===== src/rtl/simple_rom_loader_if.sv =====
// Byte-stream input, load control and memory write port of the ROM loader.
// The master side is the host/byte source plus the RAM write port observer;
// the slave side is the loader itself.
interface simple_rom_loader_if #(
  parameter int width   = 32,
  parameter int widthad = 8
);
  logic               start;
  logic [widthad-1:0] start_addr;
  logic [widthad:0]   word_count;
  logic               in_valid;
  logic [7:0]         in_data;
  logic               in_ready;
  logic               wr_en;
  logic [widthad-1:0] wr_addr;
  logic [width-1:0]   wr_data;
  logic               busy;
  logic               done;

  modport master (
    output start, start_addr, word_count, in_valid, in_data,
    input  in_ready, wr_en, wr_addr, wr_data, busy, done
  );

  modport slave (
    input  start, start_addr, word_count, in_valid, in_data,
    output in_ready, wr_en, wr_addr, wr_data, busy, done
  );
endinterface


===== src/rtl/simple_rom_loader.sv =====
// Run-time memory image loader: packs an 8-bit byte stream little-endian into
// width-bit words and issues one registered write per completed word,
// starting at a captured base address.
module simple_rom_loader #(
  parameter int width   = 32,
  parameter int widthad = 8
) (
  input logic               clk,
  input logic               rst,
  simple_rom_loader_if.slave bus
);
  localparam int BPW   = width / 8;
  localparam int IDX_W = (BPW > 1) ? $clog2(BPW) : 1;

  typedef enum logic [1:0] {IDLE, LOAD, LAST, DONE} state_t;

  state_t             state, state_next;
  logic [IDX_W-1:0]   byte_idx;
  logic [widthad:0]   remaining;
  logic [widthad-1:0] addr;
  logic [width-1:0]   pack, pack_next;
  logic               wr_en_q, busy_q, done_q;
  logic [widthad-1:0] wr_addr_q;
  logic [width-1:0]   wr_data_q;
  logic               accept, word_done;

  // in_ready depends on state only, so a source may legally wait for it
  assign bus.in_ready = (state == LOAD);
  assign bus.wr_en    = wr_en_q;
  assign bus.wr_addr  = wr_addr_q;
  assign bus.wr_data  = wr_data_q;
  assign bus.busy     = busy_q;
  assign bus.done     = done_q;

  assign accept    = (state == LOAD) && bus.in_valid;
  assign word_done = accept && (byte_idx == IDX_W'(BPW - 1));

  // Next-state decode and the pack word with the incoming byte merged in
  always_comb begin
    state_next = state;
    pack_next  = pack;
    pack_next[8*byte_idx +: 8] = bus.in_data;
    case (state)
      IDLE: if (bus.start) state_next = (bus.word_count == '0) ? DONE : LOAD;
      LOAD: if (word_done && (remaining == (widthad+1)'(1))) state_next = LAST;
      LAST: state_next = DONE;
      DONE: state_next = IDLE;
      default: state_next = IDLE;
    endcase
  end

  // State register
  always_ff @(posedge clk or posedge rst) begin
    if (rst) state <= IDLE;
    else     state <= state_next;
  end

  // Parameter capture, byte packing, address/count stepping and registered outputs
  always_ff @(posedge clk or posedge rst) begin
    if (rst) begin
      byte_idx  <= '0;
      remaining <= '0;
      addr      <= '0;
      pack      <= '0;
      wr_en_q   <= 1'b0;
      wr_addr_q <= '0;
      wr_data_q <= '0;
      busy_q    <= 1'b0;
      done_q    <= 1'b0;
    end else begin
      wr_en_q <= 1'b0;
      busy_q  <= (state_next == LOAD) || (state_next == LAST);
      done_q  <= (state_next == DONE);
      if ((state == IDLE) && bus.start) begin
        addr      <= bus.start_addr;
        remaining <= bus.word_count;
        pack      <= '0;
        byte_idx  <= '0;
      end else if (accept) begin
        if (word_done) begin
          wr_en_q   <= 1'b1;
          wr_addr_q <= addr;
          wr_data_q <= pack_next;
          addr      <= addr + widthad'(1);
          remaining <= remaining - (widthad+1)'(1);
          pack      <= '0;
          byte_idx  <= '0;
        end else begin
          pack     <= pack_next;
          byte_idx <= byte_idx + IDX_W'(1);
        end
      end
    end
  end
endmodule


===== src/flat_wrapper.sv =====
// flat-port wrapper written by rule: the top's interface ports become plain ports
module simple_rom_loader_flat 
#(
  parameter int width   = 32,
  parameter int widthad = 8
)
  (clk, rst, bus_start, bus_start_addr, bus_word_count, bus_in_valid, bus_in_data, bus_in_ready, bus_wr_en, bus_wr_addr, bus_wr_data, bus_busy, bus_done);
  simple_rom_loader_if #(.width(width), .widthad(widthad)) bus_i ();
  input logic clk;
  input logic rst;
  input wire logic [$bits(bus_i.start)-1:0] bus_start;
  input wire logic [$bits(bus_i.start_addr)-1:0] bus_start_addr;
  input wire logic [$bits(bus_i.word_count)-1:0] bus_word_count;
  input wire logic [$bits(bus_i.in_valid)-1:0] bus_in_valid;
  input wire logic [$bits(bus_i.in_data)-1:0] bus_in_data;
  output wire logic [$bits(bus_i.in_ready)-1:0] bus_in_ready;
  output wire logic [$bits(bus_i.wr_en)-1:0] bus_wr_en;
  output wire logic [$bits(bus_i.wr_addr)-1:0] bus_wr_addr;
  output wire logic [$bits(bus_i.wr_data)-1:0] bus_wr_data;
  output wire logic [$bits(bus_i.busy)-1:0] bus_busy;
  output wire logic [$bits(bus_i.done)-1:0] bus_done;
  assign bus_i.start = bus_start;
  assign bus_i.start_addr = bus_start_addr;
  assign bus_i.word_count = bus_word_count;
  assign bus_i.in_valid = bus_in_valid;
  assign bus_i.in_data = bus_in_data;
  assign bus_in_ready = bus_i.in_ready;
  assign bus_wr_en = bus_i.wr_en;
  assign bus_wr_addr = bus_i.wr_addr;
  assign bus_wr_data = bus_i.wr_data;
  assign bus_busy = bus_i.busy;
  assign bus_done = bus_i.done;
  simple_rom_loader #(.width(width), .widthad(widthad)) u_core (.clk(clk), .rst(rst), .bus(bus_i));
endmodule

===== config.mk =====
export PLATFORM = ihp-sg13g2
export DESIGN_NAME = simple_rom_loader_flat
export DESIGN_NICKNAME = d
export VERILOG_FILES = /design/src/rtl/simple_rom_loader_if.sv /design/src/rtl/simple_rom_loader.sv /design/src/flat_wrapper.sv
export SDC_FILE = /design/constraint.sdc
export NUM_CORES = 1
export LEC_CHECK = 0
export BUFFER_PORTS_ARGS = -buffer_cell sg13g2_buf_2
export CAP_MARGIN = 10
export CORE_MARGIN = 35
export CORE_UTILIZATION = 55
export DETAILED_ROUTE_END_ITERATION = 8
export PLACE_DENSITY = 0.81
export SLEW_MARGIN = 20
export SYNTH_ARGS = -nofsm -noshare
export SYNTH_HDL_FRONTEND = slang
export SYNTH_SLANG_ARGS = --single-unit

===== constraint.sdc =====
create_clock -name clk -period 3.3 [get_ports clk]
set_input_delay 0.99 -clock clk [delete_from_list [all_inputs] [get_ports clk]]
set_output_delay 0.99 -clock clk [all_outputs]
set_load 0.01 [all_outputs]

===== ihp-sg13g2_excerpts/config.mk =====
# From ihp-sg13g2/config.mk (excerpt)
# A value set with ?= is a default, which the design's own settings replace.
export DONT_USE_CELLS += \
sg13g2_lgcp_1 \
sg13g2_sighold \
sg13g2_slgcp_1 \
sg13g2_dfrbp_2
export IO_PLACER_V ?= Metal2
export IO_PLACER_H ?= Metal3
export MIN_ROUTING_LAYER    ?= Metal2
export MAX_ROUTING_LAYER    ?= Metal5

===== ihp-sg13g2_excerpts/tech.lef =====
# From ihp-sg13g2/lef/sg13g2_tech.lef (excerpt)
LAYER Metal2
  TYPE ROUTING ;
  DIRECTION VERTICAL ;
  PITCH 0.48 ;
  WIDTH 0.20 ;
END Metal2
LAYER Metal3
  TYPE ROUTING ;
  DIRECTION HORIZONTAL ;
  PITCH 0.42 ;
  WIDTH 0.20 ;
END Metal3
LAYER Metal4
  TYPE ROUTING ;
  DIRECTION VERTICAL ;
  PITCH 0.48 ;
  WIDTH 0.20 ;
END Metal4
LAYER Metal5
  TYPE ROUTING ;
  DIRECTION HORIZONTAL ;
  PITCH 0.42 ;
  WIDTH 0.20 ;
END Metal5
# From ihp-sg13g2/lef/sg13g2_stdcell.lef (excerpt)
SITE CoreSite
  CLASS CORE ;
  SIZE 0.48 BY 3.78 ;
END CoreSite

===== ihp-sg13g2_excerpts/setRC.tcl =====
# From ihp-sg13g2/setRC.tcl (excerpt)
# kohm/um and pF/um, for estimates until the routed wires are extracted.
set_layer_rc -layer Metal2 -resistance 2.53519E-03 -capacitance 1.69121E-04
set_layer_rc -layer Metal3 -resistance 1.54329E-03 -capacitance 1.82832E-04
set_layer_rc -layer Metal4 -resistance 6.31424E-04 -capacitance 1.66454E-04
set_layer_rc -layer Metal5 -resistance 6.84051E-04 -capacitance 8.57431E-05
set_wire_rc -signal -resistance 2.07259E-03 -capacitance 1.73072E-04
set_wire_rc -clock -resistance 2.48603E-03 -capacitance 1.44812E-04

===== ihp-sg13g2_excerpts/cells.lib =====
/* Parts of the Liberty data used for synthesis and timing (excerpt, values as in the source). It
   holds, for a selection of cell families, the type with the most total area after synthesis (run
   1). Some cells of the worst setup path after synthesis (run 1) are included. Some of that path's
   arcs have their delay table, in full. The other tables are samples, cut to their first index
   points. Everything else is left out. */
/* ihp-sg13g2/lib/sg13g2_stdcell_typ_1p20V_25C.lib */
library (sg13g2_stdcell_typ_1p20V_25C) {
  delay_model : table_lookup;
  capacitive_load_unit (1,pf);
  leakage_power_unit : "1pW";
  time_unit : "1ns";
  voltage_unit : "1V";
  input_threshold_pct_fall : 50;
  input_threshold_pct_rise : 50;
  nom_temperature : 25;
  nom_voltage : 1.2;
  output_threshold_pct_fall : 50;
  output_threshold_pct_rise : 50;
  slew_lower_threshold_pct_fall : 20;
  slew_lower_threshold_pct_rise : 20;
  slew_upper_threshold_pct_fall : 80;
  slew_upper_threshold_pct_rise : 80;
  operating_conditions (sg13g2_stdcell_typ_1p20V_25C) {
    process : 1;
    temperature : 25;
    voltage : 1.2;
  }
  power_lut_template (POWER_7x7ds1) {
    variable_1 : input_transition_time;
    variable_2 : total_output_net_capacitance;
  }
  lu_table_template (TIMING_DELAY_7x7ds1) {
    variable_1 : input_net_transition;
    variable_2 : total_output_net_capacitance;
  }
  power_lut_template (passive_POWER_7x1ds1) {
    variable_1 : input_transition_time;
  }
  cell (sg13g2_a21oi_1) {
    area : 9.072;
    cell_leakage_power : 114.477;
    pin (Y) {
      direction : "output";
      function : "!((A1*A2)+B1)";
      max_capacitance : 0.3;
    }
    pin (A1) {
      direction : "input";
      capacitance : 0.00301392;
      rise_capacitance : 0.00298592;
      fall_capacitance : 0.00304192;
    }
    pin (A2) {
      direction : "input";
      capacitance : 0.00304949;
      rise_capacitance : 0.00309582;
      fall_capacitance : 0.00300316;
    }
    pin (B1) {
      direction : "input";
      capacitance : 0.00287829;
      rise_capacitance : 0.0029488;
      fall_capacitance : 0.00280779;
    }
  }
  cell (sg13g2_and3_1) {
    area : 12.7008;
    pin (X) {
      direction : "output";
      function : "(A*B*C)";
      max_capacitance : 0.3;
      timing () {
        related_pin : "C";
        timing_sense : positive_unate;
        timing_type : combinational;
        cell_rise (TIMING_DELAY_7x7ds1) {
          index_1 ("0.0186, 0.0966, 0.174, 0.3294, 0.6408, 1.263, 2.5074");
          index_2 ("0.001, 0.0234, 0.039, 0.0648, 0.108, 0.18, 0.3");
          values ( \
            "0.102966, 0.178324, 0.22243, 0.294124, 0.413739, 0.612853, 0.944214", \
            "0.132, 0.208011, 0.252019, 0.323793, 0.443281, 0.642261, 0.973695", \
            "0.152779, 0.230248, 0.274508, 0.346346, 0.466001, 0.665074, 0.997022", \
            "0.18448, 0.264937, 0.309197, 0.381143, 0.500783, 0.699853, 1.03113", \
            "0.230182, 0.31692, 0.361601, 0.433694, 0.553215, 0.752401, 1.08406", \
            "0.288852, 0.39, 0.4359, 0.508476, 0.62829, 0.827051, 1.15799", \
            "0.366046, 0.489932, 0.541633, 0.617824, 0.73948, 0.938305, 1.27002" \
          );
        }
      }
    }
    pin (A) {
      direction : "input";
      capacitance : 0.00253572;
      rise_capacitance : 0.0025286;
      fall_capacitance : 0.00254283;
    }
    pin (B) {
      direction : "input";
      capacitance : 0.00251441;
      rise_capacitance : 0.00255653;
      fall_capacitance : 0.00247229;
    }
    pin (C) {
      direction : "input";
      capacitance : 0.00252248;
      rise_capacitance : 0.00257661;
      fall_capacitance : 0.00246835;
    }
  }
  cell (sg13g2_dfrbpq_1) {
    area : 48.9888;
    cell_leakage_power : 510.516;
    pin (Q) {
      direction : "output";
      function : "IQ";
      max_capacitance : 0.3;
    }
    pin (CLK) {
      direction : "input";
      capacitance : 0.00276968;
      rise_capacitance : 0.00296935;
      fall_capacitance : 0.00253673;
      internal_power () {
        rise_power (passive_POWER_7x1ds1) {
          index_1 ("0.0186, 0.0966");
          values ( \
            "0.0110468, 0.0106605" \
          );
        }
      }
    }
    pin (D) {
      direction : "input";
      capacitance : 0.00141962;
      rise_capacitance : 0.00140953;
      fall_capacitance : 0.00142972;
    }
    pin (RESET_B) {
      direction : "input";
      capacitance : 0.00508666;
      rise_capacitance : 0.00509659;
      fall_capacitance : 0.00507838;
    }
    ff (IQ,IQN) {
      clear : "RESET_B'";
      clocked_on : "CLK";
      next_state : "D";
    }
  }
  cell (sg13g2_nand4_1) {
    area : 10.8864;
    pin (Y) {
      direction : "output";
      function : "!(A*B*C*D)";
      max_capacitance : 0.3;
      timing () {
        related_pin : "C";
        timing_sense : negative_unate;
        timing_type : combinational;
        cell_fall (TIMING_DELAY_7x7ds1) {
          index_1 ("0.0186, 0.0966, 0.174, 0.3294, 0.6408, 1.263, 2.5074");
          index_2 ("0.001, 0.0234, 0.039, 0.0648, 0.108, 0.18, 0.3");
          values ( \
            "0.0791897, 0.257114, 0.379621, 0.581898, 0.920276, 1.48483, 2.42468", \
            "0.10484, 0.287102, 0.410026, 0.612881, 0.951772, 1.51633, 2.45636", \
            "0.122763, 0.31317, 0.436788, 0.639716, 0.978718, 1.5433, 2.48382", \
            "0.149237, 0.359991, 0.487556, 0.692292, 1.03187, 1.59691, 2.53813", \
            "0.184844, 0.43981, 0.57861, 0.793643, 1.13878, 1.70466, 2.64554", \
            "0.231357, 0.56474, 0.728882, 0.968928, 1.3381, 1.91894, 2.86522", \
            "0.305536, 0.750595, 0.96008, 1.24848, 1.67121, 2.30329, 3.28792" \
          );
        }
      }
    }
    pin (A) {
      direction : "input";
      capacitance : 0.00287103;
      rise_capacitance : 0.00290247;
      fall_capacitance : 0.00283958;
    }
    pin (B) {
      direction : "input";
      capacitance : 0.00301034;
      rise_capacitance : 0.00310698;
      fall_capacitance : 0.00291369;
    }
    pin (C) {
      direction : "input";
      capacitance : 0.00302907;
      rise_capacitance : 0.00313842;
      fall_capacitance : 0.00291972;
    }
    pin (D) {
      direction : "input";
      capacitance : 0.00299934;
      rise_capacitance : 0.00312127;
      fall_capacitance : 0.00287742;
    }
  }
  cell (sg13g2_nor2_1) {
    area : 7.2576;
    cell_leakage_power : 82.9235;
    pin (Y) {
      direction : "output";
      function : "!(A+B)";
      max_capacitance : 0.3;
    }
    pin (A) {
      direction : "input";
      capacitance : 0.00304068;
      rise_capacitance : 0.00301218;
      fall_capacitance : 0.00306918;
    }
    pin (B) {
      direction : "input";
      capacitance : 0.00291906;
      rise_capacitance : 0.00299277;
      fall_capacitance : 0.00284534;
    }
  }
  cell (sg13g2_o21ai_1) {
    area : 9.072;
    cell_leakage_power : 126.64;
    pin (Y) {
      direction : "output";
      function : "!((A1+A2)*B1)";
      max_capacitance : 0.3;
      timing () {
        related_pin : "A2";
        timing_sense : negative_unate;
        timing_type : combinational;
        cell_fall (TIMING_DELAY_7x7ds1) {
          index_1 ("0.0186, 0.0966, 0.174, 0.3294, 0.6408, 1.263, 2.5074");
          index_2 ("0.001, 0.0234, 0.039, 0.0648, 0.108, 0.18, 0.3");
          values ( \
            "0.0393224, 0.133673, 0.19786, 0.304057, 0.481726, 0.777599, 1.27088", \
            "0.0625656, 0.168741, 0.233757, 0.340186, 0.518086, 0.81456, 1.30742", \
            "0.0752713, 0.197652, 0.26575, 0.373535, 0.551716, 0.848064, 1.34173", \
            "0.0903018, 0.244209, 0.320506, 0.435625, 0.617644, 0.914489, 1.40805", \
            "0.105905, 0.314431, 0.408094, 0.540585, 0.739224, 1.04678, 1.54334", \
            "0.119384, 0.412472, 0.536391, 0.703169, 0.938571, 1.28172, 1.80436", \
            "0.127418, 0.532428, 0.707497, 0.935265, 1.23622, 1.65535, 2.25106" \
          );
        }
      }
      internal_power () {
        related_pin : "B1";
        rise_power (POWER_7x7ds1) {
          index_1 ("0.0186, 0.0966, 0.174");
          index_2 ("0.001, 0.0234");
          values ( \
            "0.00172614, 0.00224959", \
            "0.00156982, 0.00200902", \
            "0.00172095, 0.00186158" \
          );
        }
      }
    }
    pin (A1) {
      direction : "input";
      capacitance : 0.00337155;
      rise_capacitance : 0.00346418;
      fall_capacitance : 0.00327892;
    }
    pin (A2) {
      direction : "input";
      capacitance : 0.0033406;
      rise_capacitance : 0.00352754;
      fall_capacitance : 0.00315366;
    }
    pin (B1) {
      direction : "input";
      capacitance : 0.00320963;
      rise_capacitance : 0.00329962;
      fall_capacitance : 0.00311964;
    }
  }
}

==> Use of the excerpt's cells after synthesis (run 1) <==
{ "synth_cell_usage": {"columns": ["cell", "count", "total_area_um2"], "rows": [
  ["dfrbpq_1", 88, 4311.0],
  ["o21ai_1", 47, 426.4],
  ["a21oi_1", 45, 408.2],
  ["nor2_1", 46, 333.8],
  ["and3_1", 5, 63.5],
  ["nand4_1", 3, 32.7],
  ["other types (22)", 175, 1696.2],
  ["all cells", 409, 7271.9]
]} }

==> Slew, load and delay along the worst setup path after synthesis (run 1) <==
OpenSTA, ideal clock, no wires.
{ "synth_launch": {"path_type": "input port to flip-flop", "input_arrival_ns": 0.9900} }
{ "synth_path_arcs": {"columns": ["cell", "pins", "edge_in_out", "input_transition_ns", "fanout", "load_cap_pF", "arc_delay_ns"], "rows": [
  ["nand4_1", "C -> Y", "rise -> fall", 0.0000, 6, 0.0206, 0.2278],
  ["nor4_1", "A -> Y", "fall -> rise", 0.2557, 3, 0.0109, 0.2916],
  ["and3_1", "C -> X", "rise -> rise", 0.2488, 1, 0.0035, 0.1770],
  ["o21ai_1", "A2 -> Y", "rise -> fall", 0.0378, 1, 0.0014, 0.0469]
]} }
{ "synth_capture": {"arrival_ns": 1.7332, "required_time_ns": 3.1778, "path_slack_ns": 1.4446} }

==> flow_summary.yaml, run 1 <==
clocking:
  postCtsSetupBuffers: 0
  cts_resized: 0
  insertion_delay_ps: 330
  htree_levels: 4
  cts_buffers: 17
  cts_hold_buf: 0
  clockRootBuffer: "buf_4"
  cts.clk_slew.worst_paths_ps: 30
  clock_sinks: 88
  cts.path.max_buffers: 2
  cts_tree: "built"
min_path:
  hold_class: "flip-flop to flip-flop"
job:
  maxCapViolations: 0
finish:
  final_nets: 542
  syn2layout_area_growth_pct: 16.1
  regArea_mm2: 0.00431
  fillers: 596
  num_antenna_cells: 0
  design_area_mm2: 0.00844
  multi_input_area_mm2: 0.00266
  post_route_cells_drive_above_1_share_pct: 17.3
global_route:
  grt_pass1_vias: 3394
  antenna_found_initial: 0
  grt_overflow_total: 0
  grt_pass1_wl_mm: 22.6
  grtUsageTotal_pct: 5.82
  grt_max_degree: 17
detailed_routing:
  wl_per_cell_um: 28.4
  vias: 3183
  drc: 0
  routed_wl_mm: 14.7
  metal3WireLength_mm: 6.71
  dr_wl_metal4_um: 219
  vias_per_cell: 6.13
  postRouteAntennaNets: 0
  drt_iter0_drc: 143
  dr.pass1.iters: 4
  metal2_length_mm: 7.81
logic_synthesis:
  syn_area_mm2: 0.00727
  synth_area_leaders: "dfrbpq_1 59%, o21ai_1 5.9%, a21oi_1 5.6%"
  avgSynthCellArea_um2: 17.8
  syn_inst: 409
  yosysUniqueCellTypes: 28
  ys_warn_count: 1
  synthFlopType: "dfrbpq_1"
  synth_top_area_share_pct: 59.3
  yosys_register_bits: 88
  synth_top_area_cell: "dfrbpq_1"
  seq_area_frac_synth_pct: 59.3
  synth_nets: 438
  synthTopCellsByCount: "88 x dfrbpq_1, 47 x o21ai_1, 46 x nor2_1"
  synth_most_common_cell: "dfrbpq_1"
sta:
  period_minus_slack_ps: 2130
  hold_violations: 0
  skew_ps: 2.48
  finalSetupTns_ps: 0
  drv_fanout: 1
  relSlewSlack_pct: 82.8
  slew_viol_final: 0
  fin_crit_sh_pct: 64.4
  setup_violations: 0
  max_freq_ghz: 0.470
  rsz0062_at_grt: "false"
  worstMarginPinSlew_ps: 431
die:
  ios: 73
  die-area_mm2: 0.0342
  nWellTaps: 0
  core_mm2: 0.0126
  die_h_um: 185
  fp.dieW_um: 185
  num_rows: 29
  initial_core_util_pct: 57.8
status:
  failed_checks: "max-fanout violations"
  status: "finished, violations left"
critical_path:
  cp-end-kind: "flip-flop"
  critPathArrivalTime_ps: 2340
  path_class: "input port to flip-flop"
  cp.required_ps: 3510
  cp_max_fo: 8
  critPathLaunchType: "input port"
placed_design:
  place_hpwl_mm: 11.7
  placedInstanceArea_mm2: 0.00801
  finalWeightedCongestion: 0.546
  portBuffers: 72
power:
  p_leak_uw: 0.310
  power.density_mw_per_mm2: 455
  ir_worst_vdd_mv: 4.08
-- metrics by stage --
stage	total power (uW)	hold WS [ps]	cells	setup slack, ps	utilization [%]
floorplan	2820	263	409	581	-
global placement	3190	272	494	969	63.7
detailed placement	3230	276	494	840	63.7
CTS	3870	286	519	1190	67.1
global route	4040	300	519	1110	67.1
finish	3840	286	519	1170	67.1
-- cells by family (layout without fill, tap and decap cells) --
| kind of cell | Yosys count | after routing | share of synthesized area (%) |
|---|---|---|---|
| AO/OA/AOI/OAI | 103 | 103 | 13.3 |
| XOR/XNOR | 9 | 9 | 1.80 |
| buffers and inverters | 44 | 154 | 4.09 |
| flip-flops | 88 | 88 | 59.3 |
| multiplexers | 18 | 18 | 4.49 |
| AND/OR/NAND/NOR | 147 | 147 | 17.1 |
-- critical path, cell delays in order --
cell and delay (ps):
buf_2 90, nand4_1 320, nor2_2 220, buf_1 240, buf_1 260, mux2_1 220
-- area by class of cell --
cell class	count	share of cell area, %
repair buffers	111	11.1
multi-input cells	277	31.5
inverters	18	1.16
flip-flops and latches	88	51.1
clock buffers	17	4.64
clock inverters	8	0.516
-- report_power, final --
part	switching, uW	internal (uW)
logic	522	419
registers	182	2080
clock network	265	373
total	968	2870
-- cell usage in the layout (no fill, tap or decap), types with 2 or more instances in the layout --
master / instances
o21ai_1: 47
nor3_1: 6
a21oi_1: 45
nand2b_1: 4
inv_1: 26
nand3_1: 12
and2_1: 3
nand2_1: 40
a22oi_1: 6
or2_1: 4
nor4_1: 6
buf_8: 16
buf_2: 72
nor2_1: 46
nand4_1: 3
xnor2_1: 8
mux2_1: 18
and3_1: 5
or3_1: 2
and4_1: 2
dfrbpq_1: 88
buf_1: 39
a21o_1: 4
nor2b_1: 11
-- flip-flops by register name (all words and copies together) (netlist names) --
| register | cells |
|---|---|
| u_core.state | 2 |
| u_core.bus.done | 1 |
| u_core.bus.wr_addr | 8 |
| u_core.remaining | 9 |
| u_core.bus.busy | 1 |
| u_core.byte_idx | 2 |
| u_core.pack | 24 |
| u_core.bus.wr_data | 32 |
| u_core.addr | 8 |
| u_core.bus.wr_en | 1 |
-- final timing paths --
kind / start / endpoint / slack [ps] / depth (start not counted)
worst min-delay path: u_core.pack[9] / u_core.pack[9] / 290 / 2
worst min register to register: u_core.pack[9] / u_core.pack[9] / 290 / 2
max in group asynchronous: rst / u_core.bus.wr_data[19] / 1560 / 5
worst max register to register: u_core.byte_idx[1] / u_core.bus.wr_addr[1] / 1630 / 5
worst max-delay path: bus_in_valid / u_core.bus.wr_addr[1] / 1170 / 6
min in group asynchronous: rst / u_core.state[0] / 1020 / 2
-- layer usage --
layer	vias up	global-route usage (%)	part of all wire (%)
Metal3	47	9.49	46
Metal5	-	0	0
Metal1	1673	-	-
Metal2	1463	14.3	53
Metal4	0	0	1.5
Power figures use the tool's default switching activity.
==> run 2, diff against run 1 <==
--- a/config.mk
+++ b/config.mk
@@ -5,12 +5,13 @@
 export SDC_FILE = /design/constraint.sdc
 export NUM_CORES = 1
 export LEC_CHECK = 0
+export ABC_AREA = 1
 export BUFFER_PORTS_ARGS = -buffer_cell sg13g2_buf_2
 export CAP_MARGIN = 10
 export CORE_MARGIN = 35
-export CORE_UTILIZATION = 55
+export CORE_UTILIZATION = 50
 export DETAILED_ROUTE_END_ITERATION = 8
-export PLACE_DENSITY = 0.81
+export PLACE_DENSITY = 0.77
 export SLEW_MARGIN = 20
 export SYNTH_ARGS = -nofsm -noshare
 export SYNTH_HDL_FRONTEND = slang
==> constraint.sdc (replaced) <==
create_clock -name clk -period 1.73 [get_ports clk]
set_input_delay 0.519 -clock clk [delete_from_list [all_inputs] [get_ports clk]]
set_output_delay 0.519 -clock clk [all_outputs]
set_load 0.01 [all_outputs]
==> run 2 against run 1 <==
  * The run still ends with max-fanout violations unresolved
  * Cell count is 9.4% higher
  * Critical path depth is 3 lower
  * Die area rose by 7.2%
  * Wire length increased by 1.1%
  * Count of clock-buffer cells in the layout unchanged
  * First-iteration DRC count shrank 29%
  * Clock power grew 93%
  * Utilization fell by 6.2 points
  * Final area rose by 2.7%
  * Synthesized area rose by 1.5%
  * Critical path type is now flip-flop to primary output
  * Largest power group unchanged
  * Highest routed layer unchanged
==> flow_summary.yaml, run 2 <==
sta:
  period_minus_slack_ps: 1320
  fin_crit_sh_pct: 76.0
  setup_violations: 0
  relSlewSlack_pct: 88.7
  worst_slack_ps: 415
  hold_violations: 0
  skew_ps: 11.0
  max_freq_ghz: 0.760
  rsz0062_at_grt: "false"
  finalSetupTns_ps: 0
  drv_fanout: 1
  slew_viol_final: 0
  hold-worst-slack_ps: 287
  worstMarginPinSlew_ps: 282
critical_path:
  cp_max_fo: 4
  cp.required_ps: 1210
  max_stage_delay_ps: 180
  rrSetupSlack_ps: 480
  worstPathCellList: "inv_1, nor2_2, buf_2"
  cp_num_buf_inv: 2
  critPathLaunchType: "flip-flop"
  cp-end-kind: "primary output"
  path_class: "flip-flop to primary output"
  slowest_stage: "dfrbpq_1"
  crit_family: "flip-flops"
  critPathArrivalTime_ps: 800
logic_synthesis:
  syn_area_mm2: 0.00738
  synth_comb_area_leader: "simple AND/OR/NAND/NOR gates"
  synthSimpleGateAreaFrac_pct: 17.5
  yosys_register_bits: 88
  ys_warn_count: 1
  synth_nets: 469
  yosysUniqueCellTypes: 25
  synthFlopType: "dfrbpq_1"
  synth_most_common_cell: "dfrbpq_1"
  synthMuxAreaShare_pct: 2.46
  synthTopCellsByCount: "88 x dfrbpq_1, 59 x o21ai_1, 51 x nor2_1"
  avgSynthCellArea_um2: 16.8
  synth_compound_area_share_pct: 14.0
  seq_area_frac_synth_pct: 58.4
  synth_top_area_share_pct: 58.4
  synth_top_area_cell: "dfrbpq_1"
  synth_area_leaders: "dfrbpq_1 58%, o21ai_1 7.3%, a21oi_1 5.0%"
  syn_inst: 440
  synthXorXnorAreaFrac_pct: 0.983
finish:
  final_nets: 591
  design_area_mm2: 0.00867
  layout_commonest_cell: "dfrbpq_1"
  layout_common_cells: "88 x dfrbpq_1, 79 x buf_2, 59 x o21ai_1"
  syn2layout_area_growth_pct: 17.5
  num_antenna_cells: 0
  largest_register_ffs: 32
  post_route_cells_drive_above_1_share_pct: 18.0
  fillers: 724
  final_cells: 568
global_route:
  grtUsageTotal_pct: 5.50
  grt_max_degree: 17
  grt_overflow_total: 0
  grt_pass1_wl_mm: 23.0
  antenna_found_initial: 0
  grt_pass1_vias: 3426
die:
  nWellTaps: 0
  num_rows: 31
  core_mm2: 0.0142
  die_h_um: 192
  fp.dieW_um: 192
  die-area_mm2: 0.0367
  ios: 73
  initial_core_util_pct: 51.9
detailed_routing:
  postRouteAntennaNets: 0
  vias_per_cell: 5.91
  drt_iter0_drc: 102
  vias: 3357
  drc: 0
  dr.pass1.iters: 4
  routed_wl_mm: 14.9
  wl_per_cell_um: 26.3
job:
  maxCapViolations: 0
clocking:
  cts_hold_buf: 0
  cts_resized: 0
  htree_levels: 4
  postCtsSetupBuffers: 0
  cts_tree: "built"
  cts_buffers: 17
  insertion_delay_ps: 340
  clock_sinks: 88
  cts.clk_slew.worst_paths_ps: 30
  clockRootBuffer: "buf_4"
  cts.path.max_buffers: 2
power:
  ir_worst_vdd_mv: 11.7
  power.density_mw_per_mm2: 859
  p_leak_uw: 0.401
placed_design:
  place_inst: 543
  place_hpwl_mm: 12.0
  portBuffers: 72
  placedInstanceArea_mm2: 0.00824
  finalWeightedCongestion: 0.531
  pre_cts_slack_ps: 171
status:
  failed_checks: "max-fanout violations"
  status: "finished, violations left"
min_path:
  hold_class: "flip-flop to flip-flop"
[run 2: cell types whose count changed in the layout (fill, tap and decap cells not counted), sizes merged, moves of 8 or more]
cell,change
buf,+16
nor2b,-11
inv,+33
nand2,+10
nand3b,+25
o21ai,+12
mux2,-8
[run 2: layout make-up]
class | instances | area [um2] | share of cell area (%)
Clock buffer | 17 | 392 | 4.52
Multi-Input combinational cell | 277 | 2580 | 29.7
Clock inverter | 8 | 43.5 | 0.502
Timing Repair Buffer | 127 | 1070 | 12.3
Inverter | 51 | 285 | 3.28
Sequential cell | 88 | 4310 | 49.7
[run 2: through the flow]
step / power, uW / util [%]
after floorplan: 5480 / -
after global placement: 6200 / 57.9
after detailed placement: 6280 / 57.9
after CTS: 7520 / 61.0
after global routing: 7850 / 61.0
final: 7460 / 61.0
[run 2: power breakdown]
group          internal, uW  switching (uW)
combinational           865            1110
clock                   711             515
sequential             3980             275
[run 2: path summary, 6_finish.rpt]
path / start / depth (start not counted) / to
setup / recovery: u_core.state[0] / 3 / bus_in_ready
hold / removal: u_core.bus.wr_addr[3] / 2 / u_core.bus.wr_addr[3]
setup reg to reg: u_core.state[1] / 7 / u_core.pack[16]
hold reg to reg: u_core.bus.wr_addr[3] / 2 / u_core.bus.wr_addr[3]
max in group asynchronous: rst / 4 / u_core.bus.wr_data[24]
min in group asynchronous: rst / 3 / u_core.remaining[1]
[run 2: metal layers]
metal / vias to the layer above / track usage, % / wire, um / share of wire [%]
Metal5: - / 0 / 0 / 0
Metal2: 1523 / 13.1 / 7670 / 51
Metal4: 0 / 0.0835 / 262 / 1.8
Metal3: 60 / 9.17 / 6980 / 47
Metal1: 1774 / - / - / -
[run 2: cells by family after synthesis]
group           count (synthesis)
mux                            10
flops                          88
compound gates                111
simple gates                  151
buf+inv                        75
xor+xnor                        5
[run 2: tightest hold or removal path, cell delays in order (launching register included)]
cell,delay (ps)
dfrbpq_1,180
nand2_1,40
o21ai_1,40
==> run 3, diff against run 2 <==
--- a/config.mk
+++ b/config.mk
@@ -5,13 +5,13 @@
 export SDC_FILE = /design/constraint.sdc
 export NUM_CORES = 1
 export LEC_CHECK = 0
-export ABC_AREA = 1
+export ABC_AREA = 0
 export BUFFER_PORTS_ARGS = -buffer_cell sg13g2_buf_2
 export CAP_MARGIN = 10
 export CORE_MARGIN = 35
-export CORE_UTILIZATION = 50
+export CORE_UTILIZATION = 55
 export DETAILED_ROUTE_END_ITERATION = 8
-export PLACE_DENSITY = 0.77
+export PLACE_DENSITY = 0.81
 export SLEW_MARGIN = 20
 export SYNTH_ARGS = -nofsm -noshare
 export SYNTH_HDL_FRONTEND = slang
==> constraint.sdc (replaced) <==
create_clock -name clk -period 1.4 [get_ports clk]
set_input_delay 0.42 -clock clk [delete_from_list [all_inputs] [get_ports clk]]
set_output_delay 0.42 -clock clk [all_outputs]
set_load 0.01 [all_outputs]
==> run 3 against run 2 <==
  * The flow still finishes with violations (max-fanout violations)
  * Hold slack got worse by 50 ps
  * Critical path type unchanged
  * Utilization grew 8.7 points
  * Critical endpoint unchanged
  * Largest cell class unchanged
  * Sequential share of layout area decreased by 0.48 points
  * Highest routed layer unchanged
  * Register-to-register slack lost 260 ps
  * Combinational power up 19%
  * First-iteration DRC count increased by 40%
  * Critical path depth is the same
==> flow_summary.yaml, run 3 (synthesis results as in run 1) <==
job:
  maxCapViolations: 0
detailed_routing:
  routed_wl_mm: 15.4
  dr.pass1.iters: 4
  vias_per_cell: 6.18
  wl_per_cell_um: 28.1
  vias: 3382
  drt_iter0_drc: 143
  drc: 0
  postRouteAntennaNets: 0
global_route:
  grtUsageTotal_pct: 6.09
  grt_pass1_vias: 3410
  antenna_found_initial: 0
  grt_overflow_total: 0
  grt_pass1_wl_mm: 23.5
  grt_max_degree: 17
clocking:
  clockRootBuffer: "buf_4"
  clock_sinks: 88
  cts.clk_slew.worst_paths_ps: 40
  cts_buffers: 17
  htree_levels: 4
  cts_tree: "built"
  cts.path.max_buffers: 2
  insertion_delay_ps: 340
  cts_hold_buf: 0
finish:
  largest_register_ffs: 32
  final_nets: 570
  num_antenna_cells: 0
  fillers: 597
  post_route_cells_drive_above_1_share_pct: 19.6
  layout_commonest_cell: "dfrbpq_1"
  syn2layout_area_growth_pct: 20.5
  layout_common_cells: "87 x dfrbpq_1, 79 x buf_2, 53 x buf_1"
sta:
  setup_violations: 0
  max_freq_ghz: 0.741
  worst_slack_ps: 50.8
  skew_ps: 11.3
  hold_violations: 0
  drv_fanout: 1
  finalSetupTns_ps: 0
  relSlewSlack_pct: 88.2
  fin_crit_sh_pct: 96.4
  period_minus_slack_ps: 1350
  slew_viol_final: 0
  worstMarginPinSlew_ps: 295
placed_design:
  finalWeightedCongestion: 0.533
  pre_cts_slack_ps: 9.34
  place_hpwl_mm: 12.2
  portBuffers: 72
critical_path:
  rrSetupSlack_ps: 220
  cp_max_fo: 7
  critPathLaunchType: "flip-flop"
  slowest_stage: "dfrbpq_2"
  cp_num_buf_inv: 2
  max_stage_delay_ps: 220
  cp-end-kind: "primary output"
  crit_family: "buffers and inverters"
  critPathArrivalTime_ps: 930
  worstPathCellList: "buf_2, nor2b_2, buf_2"
  path_class: "flip-flop to primary output"
  cp.required_ps: 980
  cpMostUsedCell: "buf_2"
die:
  initial_core_util_pct: 57.8
  nWellTaps: 0
  fp.dieW_um: 185
  die_h_um: 185
  core_mm2: 0.0126
  die-area_mm2: 0.0342
  num_rows: 29
  ios: 73
min_path:
  hold_class: "input port to flip-flop"
status:
  failed_checks: "max-fanout violations"
  status: "finished, violations left"
power:
  power.density_mw_per_mm2: 1050
  ir_worst_vdd_mv: 9.83
  p_leak_uw: 0.293
run 3: cell type report:
type / count / area [um2] / area share [%]
Clock inverter: 8 / 43.5 / 0.497
Multi-Input combinational cell: 277 / 2670 / 30.4
Clock buffer: 17 / 392 / 4.47
Sequential cell: 88 / 4310 / 49.2
Inverter: 18 / 99.8 / 1.14
Timing Repair Buffer: 139 / 1250 / 14.2
run 3: report_power, final:
group,internal (uW),switching [uW]
Clock,879,617
Combinational,1080,1260
Sequential,4910,448
Total,6860,2330
run 3: final timing paths:
kind | start | endpoint | depth (start not counted)
min | bus_start_addr[4] | u_core.addr[4] | 3
max in group asynchronous | rst | u_core.pack[18] | 6
max | u_core.state[0] | bus_in_ready | 3
min in group asynchronous | rst | u_core.remaining[0] | 2
min reg2reg | u_core.pack[22] | u_core.pack[22] | 2
max reg2reg | u_core.byte_idx[1] | u_core.addr[6] | 6
run 3: tightest hold or removal path, cell delays in order:
cell	delay [ps]
buf_2	60
nand2_1	30
o21ai_1	40
run 3: metal layers:
| metal | wire length, um | vias to the layer above | global-route usage [%] |
|---|---|---|---|
| Metal5 | 0 | - | 0 |
| Metal4 | 353 | 0 | 0 |
| Metal3 | 6870 | 70 | 9.65 |
| Metal2 | 8180 | 1572 | 15.3 |
| Metal1 | - | 1740 | - |
run 3: metrics by stage:
stage / cell area, um2 / utilization (%) / std cells / total power, uW / hold WS [ps]
after floorplan: 7270 / - / 409 / 6650 / 263
after global placement: 8280 / 65.9 / 517 / 7590 / 273
after detailed placement: 8300 / 66.0 / 519 / 7740 / 278
after CTS: 8740 / 69.5 / 544 / 9260 / 234
after global routing: 8760 / 69.7 / 547 / 9680 / 210
final: 8760 / 69.7 / 547 / 9190 / 237
run 3: repair_timing:
action / CTS / global route
hold endpoints to repair: 0 / 0
cloned: 0 / 0
setup buffers: 0 / 3
endpoints found under the setup margin: 1 / 1
gates resized for setup: 3 / 0
